Note: the PDK is modified. The flow below ran on ASAP7 with modified .lib files, in which the cells' delays, pin capacitances and power were randomly rescaled. The results are therefore not those of the original ASAP7. The other PDK files (.lef, .gds, wire RC) are unchanged.

[src/rtl/my_counter_pkg.sv]
// my_counter_pkg: shared width default, count type and MAX_COUNT default for my_counter
package my_counter_pkg;
   localparam int MY_COUNTER_DEFAULT_WIDTH = 4;
   typedef logic [MY_COUNTER_DEFAULT_WIDTH-1:0] count_t;
   function automatic longint default_max_count(input int width);
      return (longint'(1) << width) - longint'(1);
   endfunction
endpackage

[src/rtl/my_counter_next.sv]
// my_counter_next: next-count logic, wraps to 0 or saturates at MAX_COUNT when MY_COUNTER_SAT_EN is defined
module my_counter_next
   import my_counter_pkg::*;
#(
   parameter int               WIDTH     = MY_COUNTER_DEFAULT_WIDTH,
   parameter logic [WIDTH-1:0] MAX_COUNT = '1
) (
   input  logic [WIDTH-1:0] cur,
   output logic [WIDTH-1:0] nxt
);
`ifdef MY_COUNTER_SAT_EN
   assign nxt = (cur < MAX_COUNT) ? cur + WIDTH'(1) : MAX_COUNT;
`else
   assign nxt = (cur < MAX_COUNT) ? cur + WIDTH'(1) : '0;
`endif
endmodule

[src/rtl/my_counter.sv]
// my_counter: free-running up-counter with async active-low reset; MY_COUNTER_SAT_EN selects saturation instead of wrap
module my_counter
   import my_counter_pkg::*;
#(
   parameter int     WIDTH     = MY_COUNTER_DEFAULT_WIDTH,
   parameter longint MAX_COUNT = default_max_count(WIDTH)
) (
   input  logic             CLK,
   input  logic             RST,
   output logic [WIDTH-1:0] OUT
);
   logic [WIDTH-1:0] cnt, cnt_nxt;
   if (WIDTH < 1 || WIDTH > 32) begin : g_bad_width
      $fatal(1, "my_counter: WIDTH %0d outside 1..32", WIDTH);
   end
   if (MAX_COUNT < 1 || MAX_COUNT > default_max_count(WIDTH)) begin : g_bad_max
      $fatal(1, "my_counter: MAX_COUNT %0d outside 1..2**WIDTH-1", MAX_COUNT);
   end
   my_counter_next #(.WIDTH(WIDTH), .MAX_COUNT(MAX_COUNT[WIDTH-1:0])) u_next (
      .cur(cnt),
      .nxt(cnt_nxt)
   );
   always_ff @(posedge CLK or negedge RST)
      if (!RST) cnt <= '0;
      else      cnt <= cnt_nxt;
   assign OUT = cnt;
endmodule

[config.mk]
export PLATFORM = asap7
export DESIGN_NAME = my_counter
export DESIGN_NICKNAME = d
export VERILOG_FILES = /design/src/rtl/my_counter_pkg.sv /design/src/rtl/my_counter_next.sv /design/src/rtl/my_counter.sv
export SDC_FILE = /design/constraint.sdc
export NUM_CORES = 1
export LEC_CHECK = 0
export BUFFER_PORTS_ARGS = -buffer_cell BUFx2_ASAP7_75t_R
export CAP_MARGIN = 40
export CORE_AREA = 2.5 2.5 6.6 6.8
export CORNER = TC
export DETAILED_ROUTE_END_ITERATION = 7
export DIE_AREA = 0 0 9.1 9.3
export GPL_ROUTABILITY_DRIVEN = 0
export PLACE_DENSITY_LB_ADDON = 0.1
export SLEW_MARGIN = 20
export SYNTH_ARGS = -nofsm -noshare
export SYNTH_HDL_FRONTEND = slang
export SYNTH_HIERARCHICAL = 1
export SYNTH_MINIMUM_KEEP_SIZE = 0
export SYNTH_SLANG_ARGS = --single-unit
export TC_NLDM_LIB_FILES = /design/modified/asap7sc7p5t_AO_RVT_TT_nldm_211120.lib /design/modified/asap7sc7p5t_INVBUF_RVT_TT_nldm_220122.lib /design/modified/asap7sc7p5t_OA_RVT_TT_nldm_211120.lib /design/modified/asap7sc7p5t_SIMPLE_RVT_TT_nldm_211120.lib /design/modified/asap7sc7p5t_SEQ_RVT_TT_nldm_220123.lib
export TNS_END_PERCENT = 1
[constraint.sdc]
# times in ps, capacitances in fF
create_clock -name CLK -period 250 [get_ports CLK]
set_clock_uncertainty 20 [all_clocks]
set_input_delay 37.5 -clock CLK [delete_from_list [all_inputs] [get_ports CLK]]
set_output_delay 37.5 -clock CLK [all_outputs]
set_load 1 [all_outputs]
[asap7_excerpts/config.mk]
# From asap7/config.mk (excerpt)
# The design's config.mk overrides what is set with ?=.
export DONT_USE_CELLS          = *x1p*_ASAP7* *xp*_ASAP7*
export DONT_USE_CELLS          += SDF* ICG*
export IO_PLACER_H             ?= M4
export IO_PLACER_V             ?= M5
export MIN_ROUTING_LAYER       ?= M2
export MIN_CLK_ROUTING_LAYER   ?= M4
export MAX_ROUTING_LAYER       ?= M7
[asap7_excerpts/tech.lef]
# From asap7/lef/asap7_tech_1x_201209.lef (excerpt)
LAYER M1
  TYPE ROUTING ;
  DIRECTION VERTICAL ;
  PITCH 0.036 ;
  WIDTH 0.018 ;
END M1
LAYER M2
  TYPE ROUTING ;
  DIRECTION HORIZONTAL ;
  WIDTH 0.018 ;
  PITCH 0.045 0.036 ;
END M2
LAYER M3
  TYPE ROUTING ;
  DIRECTION VERTICAL ;
  PITCH 0.036 ;
  WIDTH 0.018 ;
END M3
LAYER M4
  TYPE ROUTING ;
  DIRECTION HORIZONTAL ;
  PITCH 0.048 ;
  WIDTH 0.024 ;
END M4
LAYER M5
  TYPE ROUTING ;
  DIRECTION VERTICAL ;
  PITCH 0.048 ;
  WIDTH 0.024 ;
END M5
LAYER M6
  TYPE ROUTING ;
  DIRECTION HORIZONTAL ;
  PITCH 0.064 ;
  WIDTH 0.032 ;
END M6
LAYER M7
  TYPE ROUTING ;
  DIRECTION VERTICAL ;
  PITCH 0.064 ;
  WIDTH 0.032 ;
  TYPE ROUTING ;
  DIRECTION VERTICAL ;
END M7
# From asap7/lef/asap7sc7p5t_28_R_1x_220121a.lef (excerpt)
SITE asap7sc7p5t
  CLASS CORE ;
  SIZE 0.054 BY 0.270 ;
END asap7sc7p5t
[asap7_excerpts/setRC.tcl]
# From asap7/setRC.tcl (excerpt)
# Resistance in kohm and capacitance in fF, per um of wire. Final timing uses extracted values instead.
set_layer_rc -layer M2 -resistance 4.62311E-02 -capacitance 1.84542E-01
set_layer_rc -layer M3 -resistance 3.63251E-02 -capacitance 1.53955E-01
set_layer_rc -layer M4 -resistance 2.03083E-02 -capacitance 1.89434E-01
set_layer_rc -layer M5 -resistance 1.93005E-02 -capacitance 1.71593E-01
set_layer_rc -layer M6 -resistance 1.18619E-02 -capacitance 1.76146E-01
set_layer_rc -layer M7 -resistance 1.25311E-02 -capacitance 1.47030E-01
set_wire_rc -signal -resistance 3.23151E-02 -capacitance 1.73323E-01
set_wire_rc -clock -resistance 5.13971E-02 -capacitance 1.44549E-01
[asap7_excerpts/modified/cells.lib]
/* modified .lib: these are not the original PDK's values */
/* An excerpt, not the whole library; the values are the modified ones that the flow read. It holds,
   for a selection of cell families, the type with the most instances after synthesis of the first
   run. It also covers part of the worst setup path after layout of the first run. Delay tables are
   given for some arcs of that path, cut to the rows and columns near its slews and loads. Further
   tables are examples, with their first few index points only. All files have the units and
   conditions of the first. Other cells, attributes and tables are omitted. */
/* /design/modified/asap7sc7p5t_INVBUF_RVT_TT_nldm_220122.lib (modified) */
library (asap7sc7p5t_INVBUF_RVT_TT_nldm_211120) {
  delay_model : table_lookup;
  capacitive_load_unit (1,ff);
  leakage_power_unit : "1pW";
  time_unit : "1ps";
  voltage_unit : "1V";
  input_threshold_pct_fall : 50;
  input_threshold_pct_rise : 50;
  nom_voltage : 0.7;
  output_threshold_pct_fall : 50;
  output_threshold_pct_rise : 50;
  slew_lower_threshold_pct_fall : 10;
  slew_lower_threshold_pct_rise : 10;
  slew_upper_threshold_pct_fall : 90;
  slew_upper_threshold_pct_rise : 90;
  lu_table_template (delay_template_7x7_x1) {
    variable_1 : input_net_transition;
    variable_2 : total_output_net_capacitance;
  }
  power_lut_template (power_template_7x7_x1) {
    variable_1 : input_transition_time;
    variable_2 : total_output_net_capacitance;
  }
  cell (BUFx2_ASAP7_75t_R) {
    area : 0.0729;
    pin (Y) {
      direction : output;
      function : "A";
      max_capacitance : 92.16;
      timing () {
        related_pin : "A";
        timing_sense : positive_unate;
        timing_type : combinational;
        cell_rise (delay_template_7x7_x1) {
          index_1 ("20, 40, 80");
          index_2 ("1.44, 2.88");
          values ( \
            "31.3129, 35.9761", \
            "38.957, 43.7664", \
            "49.3155, 54.2681" \
          );
        }
      }
    }
    pin (A) {
      direction : input;
      capacitance : 0.587707;
    }
  }
  cell (INVx2_ASAP7_75t_R) {
    area : 0.05832;
    leakage_power () {
      value : 146.315;
    }
    pin (Y) {
      direction : output;
      function : "!A";
      max_capacitance : 92.16;
      timing () {
        related_pin : "A";
        timing_sense : negative_unate;
        timing_type : combinational;
        cell_rise (delay_template_7x7_x1) {
          index_1 ("10, 20, 40");
          index_2 ("2.88, 5.76, 11.52");
          values ( \
            "11.6349, 17.6184, 29.5067", \
            "15.412, 21.6117, 33.3974", \
            "20.8868, 28.9236, 41.1842" \
          );
        }
      }
      internal_power () {
        related_pin : "A";
        rise_power (power_template_7x7_x1) {
          index_1 ("5, 10");
          index_2 ("1.44, 2.88, 5.76");
          values ( \
            "0.202158, 0.208035, 0.215273", \
            "0.191552, 0.196334, 0.201624" \
          );
        }
      }
    }
    pin (A) {
      direction : input;
      capacitance : 1.22859;
    }
  }
}
/* /design/modified/asap7sc7p5t_SIMPLE_RVT_TT_nldm_211120.lib (modified) */
library (asap7sc7p5t_SIMPLE_RVT_TT_nldm_211120) {
  lu_table_template (delay_template_7x7_x1) {
    variable_1 : input_net_transition;
    variable_2 : total_output_net_capacitance;
  }
  power_lut_template (power_template_7x7_x1) {
    variable_1 : input_transition_time;
    variable_2 : total_output_net_capacitance;
  }
  cell (AND3x2_ASAP7_75t_R) {
    area : 0.10206;
    leakage_power () {
      value : 299.085;
    }
    pin (Y) {
      direction : output;
      function : "(A * B * C)";
      max_capacitance : 92.16;
      timing () {
        related_pin : "A";
        timing_sense : positive_unate;
        timing_type : combinational;
        cell_rise (delay_template_7x7_x1) {
          index_1 ("5, 10, 20");
          index_2 ("1.44, 2.88");
          values ( \
            "23.6687, 27.3967", \
            "24.8359, 28.6551", \
            "27.3424, 31.047" \
          );
        }
      }
    }
    pin (A) {
      direction : input;
      capacitance : 0.862069;
    }
    pin (B) {
      direction : input;
      capacitance : 0.804175;
    }
    pin (C) {
      direction : input;
      capacitance : 0.852806;
    }
  }
  cell (NAND2x1_ASAP7_75t_R) {
    area : 0.08748;
    leakage_power () {
      value : 108.57;
    }
    pin (Y) {
      direction : output;
      function : "(!A) + (!B)";
      max_capacitance : 46.08;
      timing () {
        related_pin : "A";
        timing_sense : negative_unate;
        timing_type : combinational;
        cell_rise (delay_template_7x7_x1) {
          index_1 ("5, 10");
          index_2 ("0.72, 1.44");
          values ( \
            "11.4148, 14.6754", \
            "13.3018, 16.6694" \
          );
        }
      }
    }
    pin (A) {
      direction : input;
      capacitance : 1.109;
    }
    pin (B) {
      direction : input;
      capacitance : 1.10917;
    }
  }
  cell (TIEHIx1_ASAP7_75t_R) {
    area : 0.04374;
    leakage_power () {
      value : 1.42047;
    }
    pin (H) {
      direction : output;
      function : "1";
    }
  }
  cell (XOR2x1_ASAP7_75t_R) {
    area : 0.17496;
    leakage_power () {
      value : 443.256;
    }
    pin (Y) {
      direction : output;
      function : "(A * !B) + (!A * B)";
      max_capacitance : 46.08;
      timing () {
        related_pin : "A";
        timing_sense : positive_unate;
        timing_type : combinational;
        when : "!B";
        cell_rise (delay_template_7x7_x1) {
          index_1 ("5, 10, 20");
          index_2 ("0.72, 1.44");
          values ( \
            "24.581, 29.0895", \
            "27.0261, 31.4463", \
            "31.6232, 35.9991" \
          );
        }
      }
      internal_power () {
        related_pin : "B";
        when : "!A";
        rise_power (power_template_7x7_x1) {
          index_1 ("5, 10, 20");
          index_2 ("0.72, 1.44");
          values ( \
            "0.165124, 0.165318", \
            "0.157069, 0.157185", \
            "0.142962, 0.144188" \
          );
        }
      }
    }
    pin (A) {
      direction : input;
      capacitance : 2.14179;
    }
    pin (B) {
      direction : input;
      capacitance : 2.14684;
    }
  }
}
/* /design/modified/asap7sc7p5t_SEQ_RVT_TT_nldm_220123.lib (modified) */
library (asap7sc7p5t_SEQ_RVT_TT_nldm_220123) {
  lu_table_template (delay_template_7x7) {
    variable_1 : input_net_transition;
    variable_2 : total_output_net_capacitance;
  }
  power_lut_template (passive_power_template_7x1) {
    variable_1 : input_transition_time;
  }
  cell (DFFASRHQNx1_ASAP7_75t_R) {
    area : 0.37908;
    leakage_power () {
      value : 507.857;
    }
    pin (QN) {
      direction : output;
      function : "IQN";
      max_capacitance : 46.08;
      timing () {
        related_pin : "CLK";
        timing_sense : non_unate;
        timing_type : rising_edge;
        cell_fall (delay_template_7x7) {
          index_1 ("10, 20");
          index_2 ("0.72, 1.44, 2.88");
          values ( \
            "56.1889, 62.2522, 71.7032", \
            "59.6806, 65.7456, 75.1984" \
          );
        }
      }
    }
    pin (CLK) {
      direction : input;
      capacitance : 0.476786;
      internal_power () {
        when : "(!D * !RESETN * !SETN * !QN)";
        rise_power (passive_power_template_7x1) {
          index_1 ("5, 10");
          values ( \
            "0.264344, 0.261467" \
          );
        }
      }
    }
    pin (D) {
      direction : input;
      capacitance : 0.578529;
    }
    pin (RESETN) {
      direction : input;
      capacitance : 0.761984;
    }
    pin (SETN) {
      direction : input;
      capacitance : 1.11183;
    }
    ff (IQN,IQNN) {
      clear : "!SETN";
      clocked_on : "CLK";
      next_state : "!D";
      preset : "!RESETN";
    }
  }
}
Results with the modified .lib:
# == After elaboration in Yosys (flattened, before gate mapping) ==
# Index checks and enable logic that the tools add are counted.
# totals
reg_bits,4
input_bits,2
# op_classes
add_sub_neg,1
magnitude_cmp,1
mux,1
# op_table
operator,n
4-bit by 1-bit adder with 4-bit output (second input constant),1
4-bit < comparator (second input constant),1
4-bit two-way mux,1

# == Logic depth before layout (Yosys ltp) ==
# Gate-level depths: netlist of the first run.
# logic_depth
depth_word,2
depth_mapped,3

# == By module ==
# Netlist of the first run, hierarchy kept.
# modules_own_cells
module,n_inst,cells_per_inst,area_per_inst_um2,seq_area_each_um2
my_counter,1,9,1.793,1.516
my_counter_next,1,6,0.729,0.000

# == Worst setup path before layout of the first run ==
# No wires, ideal clock.
# synth_timing
path_type,reg-to-reg
from,register cnt[0] (netlist: OUT[0])
to,register cnt[3] (netlist: OUT[3])
t_arrival_ps,139.2
setup_slack_ps,61.3
stages_incl_launch_ff,4
n_path_buf,0
period_less_slack_ps,188.7
path_cell_list,DFFASRHQNx1 INVx2 AND3x2 XOR2x1
# synth_between
elab_chain_len,2
word_cells_on_any_way,3
cone_classes,add/sub (1); order compare (1); mux (1)
# synth_lines
item,line,text
from (decl),my_counter.sv:12,"logic [WIDTH-1:0] cnt, cnt_nxt;"
from (signal assigned),my_counter.sv:25,else cnt <= cnt_nxt;
4-bit by 1-bit adder with 4-bit output / 4-bit < comparator (equally long branches),my_counter_next.sv:14,assign nxt = (cur < MAX_COUNT) ? cur + WIDTH'(1) : '0;
4-bit two-way mux *,my_counter_next.sv:14,
via cnt_nxt[3],my_counter.sv:12,
# The timed path passes the listed nets; every way through them passes the cells marked *.

# == Worst setup path in the final report of the first run ==
# layout_timing
from,register cnt[0] (netlist: OUT[0])
to,output OUT[0]
# layout_rtl
item,line,text
to (decl),my_counter.sv:10,output logic [WIDTH-1:0] OUT
# No word-level cell between the ends.

# == Use of the excerpt's cells after synthesis of the first run ==
# synth_cell_usage
lib_cell,n,area_um2
DFFASRHQNx1,4,1.516
INVx2,4,0.233
XOR2x1,1,0.175
AND3x2,1,0.102
NAND2x1,1,0.087
TIEHIx1,1,0.044
other types (3),3,0.364
total,15,2.522

# == Cell delays on the worst setup path of the routed design of the first run ==
# Loads are pin plus wire capacitance. Wire resistance can move a delay away from a plain table lookup.
# layout_launch
path_type,reg-to-output
launch_clock_arrival_ps,50.9
# layout_path_arcs
lib_cell,pins,edge_in_out,input_wire_delay_ps,in_slew_ps,fanout,load_cap_fF,arc_delay_ps,out_arrival_ps
DFFASRHQNx1,CLK -> QN,rise -> fall,0.0,13.8,1,1.26,62.0,112.9
INVx2,A -> Y,fall -> rise,0.1,26.9,5,4.72,21.5,134.5
BUFx2,A -> Y,rise -> rise,0.3,28.3,1,1.24,33.8,168.6
# layout_path_end
t_arrival_ps,168.7
t_required_ps,192.5
setup_slack_ps,23.8

Results with the modified .lib:
==> results of run 1 <==
[logic make-up (layout without fill, tap and decap cells)]
group,count (synthesis),count (layout),synth area share (%)
buffers and inverters,5,15,11.0
XOR/XNOR,3,3,19.7
AND/OR/NAND/NOR,2,2,7.51
other,1,4,1.73
flip-flops,4,4,60.1
[final cells by class]
class	count	area, µm²
inverter	5	0.277
tie	4	0.175
clock buffer	3	0.219
timing repair buffer	7	0.510
sequential	4	1.52
fill	93	12.1
tap	30	0.875
multi-input combinational	5	0.685
[repair_timing]
| item | CTS | global route |
|---|---|---|
| setup buffers | 0 | 0 |
| hold buffers | 2 | 0 |
| hold endpoints to repair | 4 | 0 |
[worst max-delay path by stage]
stage	startpoint	endpoint	slack, ps	depth (start not counted)
5_1_grt	OUT[0]	OUT[0]	17	2
3_5_place_dp	OUT[0]	OUT[3]	59	3
6_report	OUT[0]	OUT[0]	24	2
3_3_place_gp	OUT[0]	OUT[3]	59	3
2_1_floorplan	OUT[0]	OUT[3]	61	3
4_1_cts	OUT[0]	OUT[0]	21	2
[power by group through the flow]
stage	sequential, mW	combinational, mW	clock [mW]
after global placement	0.0125	0.00103	0
final	0.0122	0.00153	0.0190
after global routing	0.0122	0.00163	0.0203
after floorplan	0.0125	0.000438	0
after CTS	0.0122	0.00155	0.0192
after detailed placement	0.0125	0.00102	0
[worst reg2reg max path, stage delays in order (launching register included)]
cell and delay (ps):
DFFASRHQNx1 62, INVx2 22, AND3x2 32, XOR2x1 30
[Yosys cell counts]
master       number  area [µm²]
XNOR2x2           1       0.160
INVx1             1      0.0437
INVx2             4       0.233
XOR2x1            1       0.175
AND3x2            1       0.102
TIEHIx1           1      0.0437
DFFASRHQNx1       4        1.52
NAND2x1           1      0.0875
XOR2x2            1       0.160
[per-layer routing]
metal | GRT usage (%) | vias up | part of all wire (%)
M2 | 0.978 | 75 | 30
M7 | 0 | - | 0
M3 | 1.07 | 8 | 40
M5 | 0.239 | 0 | 4.7
M4 | 1.84 | 3 | 23
M1 | - | 60 | -
M6 | 0 | 0 | 0
==> run_results.csv, run 1 <==
group,metric,value,unit
final_layout,largest_reg_flops,4,
route,viasPerCell,2.52,
clocking,cts_tree,"done",
final_layout,drive_gt1_share,60.7,%
logic_synthesis,syn_avg_cell_area,0.168,µm²
global_route,grt_start_max_net_pins,6,
logic_synthesis,synthCells,15,
route,drc,0,
min_path,worst_hold_path_type,"in2async",
clocking,path_clk_slew,14,ps
sta,timing.final.crit_share,90.5,%
sta,fmax,4.42,GHz
place,place_ws,59.2,ps
route,vias,146,
critical_path,critPathSlowestCell,"DFFASRHQNx1",
route,wl_per_cell,0.741,µm
route,drt-total-wl,43,µm
global_route,grt_overflow,0,
die,start_util,15.4,%
final_layout,stdcell_count,58,
sta,fin_ws,23.8,ps
route,drt-initial-drc-count,2,
pwr,total_power,0.0328,mW
die,die_y,9.30,µm
clocking,clockRootBuffer,"BUFx2",
place,port_buffers,5,
global_route,grt_pass1_wl,66,µm
sta,tns,0,ps
pwr,power.internal,0.0243,mW
place,dp.cells,53,
sta,rsz0062_at_grt,"false",
pwr,clock_power_share,58.1,%
clocking,cts_resized,0,
route,wl_m3,17,µm
critical_path,r2r_cells,3,
route,wl_m4,10,µm
sta,whs,11.0,ps
final_layout,stdcell_area,4.26,µm²
pwr,power_switching,0.00851,mW
critical_path,r2r_end,"OUT[3]",
die,rows,15,
final_layout,area_growth,68.8,%
sta,report.final.slew_viol_count,0,
critical_path,crit_type,"reg2out",
clocking,htreeDepth,1,
critical_path,r2r_slack,64,ps
critical_path,worstPathRequired,193,ps
logic_synthesis,yosysWarnings,33,
sta,hold_viol,0,
sta,relSlewSlack,90.9,%
critical_path,max_stage_delay,62,ps
die,core_area,16.4,µm²
pwr,p_leak,5.32,nW
final_layout,nNetsFinal,32,
die,die_w,9.10,µm
critical_path,start_kind,"register",
clocking,cts_buffer_depth,2,
job,cap_violations,0,
sta,setup_viol,0,
pwr,seq_power_share,37.3,%
global_route,track_usage,0.790,%
final_layout,final_core_util,26.0,%
clocking,clock_sinks,4,
critical_path,path_cells,"INVx2, BUFx2",
logic_synthesis,synth_seq_area_share,60.1,%
status,status,"completed",
critical_path,cp.buffers_inverters,2,
final_layout,antenna_cells,0,
route,m2_length,13,µm
route,dr.pass1.iters,2,
sta,min_period,226,ps
pwr,ir_worst_vdd,1240,µV
place,place_area,3.89,µm²
place,hpwl,38,µm
pwr,p_comb_share,4.7,%
critical_path,cp-end-kind,"output port",
critical_path,critPathTopFamily,"flip-flops",
logic_synthesis,syn_area,2.52,µm²
clocking,clk_latency,51,ps
clocking,cts_buffers,3,
pwr,p_per_area,7700,nW/µm²
route,ant_nets,0,
critical_path,path_max_fanout,5,
die,io_pins,6,
critical_path,arrival,169,ps
global_route,grt_pass1_vias,145,
final_layout,final_cell_mix,"BUFx2, DFFASRHQNx1, TIEHIx1, INVx2",
final_layout,layout.cells.most_common,"BUFx2",
logic_synthesis,synth_cell_type_count,9,
logic_synthesis,synth_seq_cells,4,
sta,worstMarginPinSlew,29.0,ps
die,die-area,84.6,µm²
pwr,switching_share,25.9,%
critical_path,r2r-start,"OUT[0]",
Power figures use the tool's default switching activity.
==> inputs of run 2 (changes only) <==
==> constraint.sdc (replaced) <==
# times in ps, capacitances in fF
create_clock -name CLK -period 250 [get_ports CLK]
set_clock_uncertainty 20 [all_clocks]
set_input_delay 50 -clock CLK [delete_from_list [all_inputs] [get_ports CLK]]
set_output_delay 50 -clock CLK [all_outputs]
set_load 1 [all_outputs]
Results with the modified .lib:
==> run 2 against run 1 <==
Power is essentially flat. Setup slack got worse by 13 ps. Die area unchanged. Critical path type unchanged.
==> run_results.csv, run 2 (synthesized netlist as in run 1, its figures left out) <==
group,metric,value,unit
critical_path,cp-end-kind,"output port",
sta,setup_viol,0,
clocking,clk_latency,51,ps
die,start_util,15.4,%
die,io_pins,6,
pwr,power.internal,0.0243,mW
critical_path,path_max_fanout,5,
critical_path,r2r_cells,3,
sta,relSlewSlack,91.0,%
final_layout,nNetsFinal,32,
pwr,seq_power_share,37.3,%
pwr,power_switching,0.00849,mW
pwr,ir_worst_vdd,1240,µV
final_layout,drive_gt1_share,60.7,%
route,wl_per_cell,0.741,µm
critical_path,r2r-start,"OUT[0]",
sta,worstMarginPinSlew,28.9,ps
route,drt-initial-drc-count,2,
clocking,clockRootBuffer,"BUFx2",
place,dp.cells,53,
route,drc,0,
clocking,htreeDepth,1,
route,ant_nets,0,
final_layout,layout.cells.most_common,"BUFx2",
final_layout,area_growth,68.8,%
sta,min_period,239,ps
route,m2_length,12,µm
clocking,path_clk_slew,14,ps
pwr,switching_share,25.9,%
die,core_area,16.4,µm²
clocking,cts_buffers,3,
job,cap_violations,0,
sta,tns,0,ps
route,highest-signal-layer,"M5",
critical_path,arrival,169,ps
pwr,p_comb_share,4.6,%
global_route,track_usage,0.782,%
global_route,grt_pass1_vias,143,
final_layout,stdcell_count,58,
die,die_y,9.30,µm
clocking,cts_tree,"done",
place,port_buffers,5,
global_route,grt_pass1_wl,64,µm
route,viasPerCell,2.50,
route,vias,145,
clocking,clock_sinks,4,
min_path,worst_hold_path_type,"in2async",
pwr,p_leak,5.32,nW
global_route,grt_overflow,0,
pwr,total_power,0.0328,mW
sta,report.final.slew_viol_count,0,
final_layout,antenna_cells,0,
route,dr.pass1.iters,2,
global_route,grt_start_max_net_pins,6,
final_layout,nFillCells,90,
critical_path,r2r_slack,64,ps
sta,whs,22.8,ps
critical_path,r2r_end,"OUT[3]",
place,hpwl,38,µm
final_layout,final_cell_mix,"BUFx2, DFFASRHQNx1, TIEHIx1, INVx2",
sta,fmax,4.19,GHz
die,die_w,9.10,µm
die,die-area,84.6,µm²
route,drt-total-wl,43,µm
sta,timing.final.crit_share,95.5,%
critical_path,crit_type,"reg2out",
final_layout,largest_reg_flops,4,
sta,hold_viol,0,
clocking,cts_resized,0,
critical_path,worstPathRequired,180,ps
pwr,clock_power_share,58.1,%
die,rows,15,
route,wl_m4,10,µm
final_layout,final_core_util,26.0,%
sta,rsz0062_at_grt,"false",
status,status,"completed",
pwr,p_per_area,7700,nW/µm²
route,wl_m3,18,µm
clocking,cts_buffer_depth,2,
critical_path,start_kind,"register",
run 2: cell counts in the layout (fill, tap and decap cells not counted):
No cell type changed its count.
run 2: worst max-delay path, stage by stage, from the launching register on:
cell and delay, ps:
DFFASRHQNx1 62, INVx2 22, BUFx2 34
run 2: metrics by stage:
step / instance area, µm² / setup slack (ps)
after global placement: 3.89 / 59.3
after floorplan: 2.65 / 61.3
after CTS: 4.18 / 8.98
after detailed placement: 3.89 / 59.2
after global routing: 4.26 / 4.70
final: 4.26 / 11.2
run 2: worst max-delay path by stage:
stage,endpoint,depth (start not counted),startpoint
after global routing,OUT[0],2,OUT[0]
after CTS,OUT[0],2,OUT[0]
after floorplan,OUT[3],3,OUT[0]
after detailed placement,OUT[3],3,OUT[0]
final,OUT[0],2,OUT[0]
after global placement,OUT[3],3,OUT[0]
run 2: what timing repair did:
item,CTS,global route
setup endpoints to repair,0,0
hold buffers,1,1
setup buffers,0,0
endpoints found under the hold margin,4,4
run 2: cell type report:
| type | instances | area, µm² | share of cell area (%) |
|---|---|---|---|
| inverters | 5 | 0.277 | 6.51 |
| tie cells | 4 | 0.175 | 4.11 |
| clock buffers | 3 | 0.219 | 5.14 |
| well taps | 30 | 0.875 | 20.5 |
| flip-flops and latches | 4 | 1.52 | 35.6 |
| multi-input cells | 5 | 0.685 | 16.1 |
| repair buffers | 7 | 0.510 | 12.0 |
run 2: power by group through the flow:
stage / combinational [mW] / sequential [mW] / clock [mW]
floorplan: 0.000438 / 0.0125 / 0
global placement: 0.00103 / 0.0125 / 0
detailed placement: 0.00102 / 0.0125 / 0
CTS: 0.00128 / 0.0122 / 0.0192
global route: 0.00163 / 0.0122 / 0.0203
finish: 0.00152 / 0.0122 / 0.0190
run 2: metal layers:
metal / track usage, % / vias up
M5: 0.239 / 0
M6: 0 / 0
M4: 1.84 / 3
M1: - / 60
M2: 0.936 / 74
M3: 1.07 / 8
M7: 0 / -
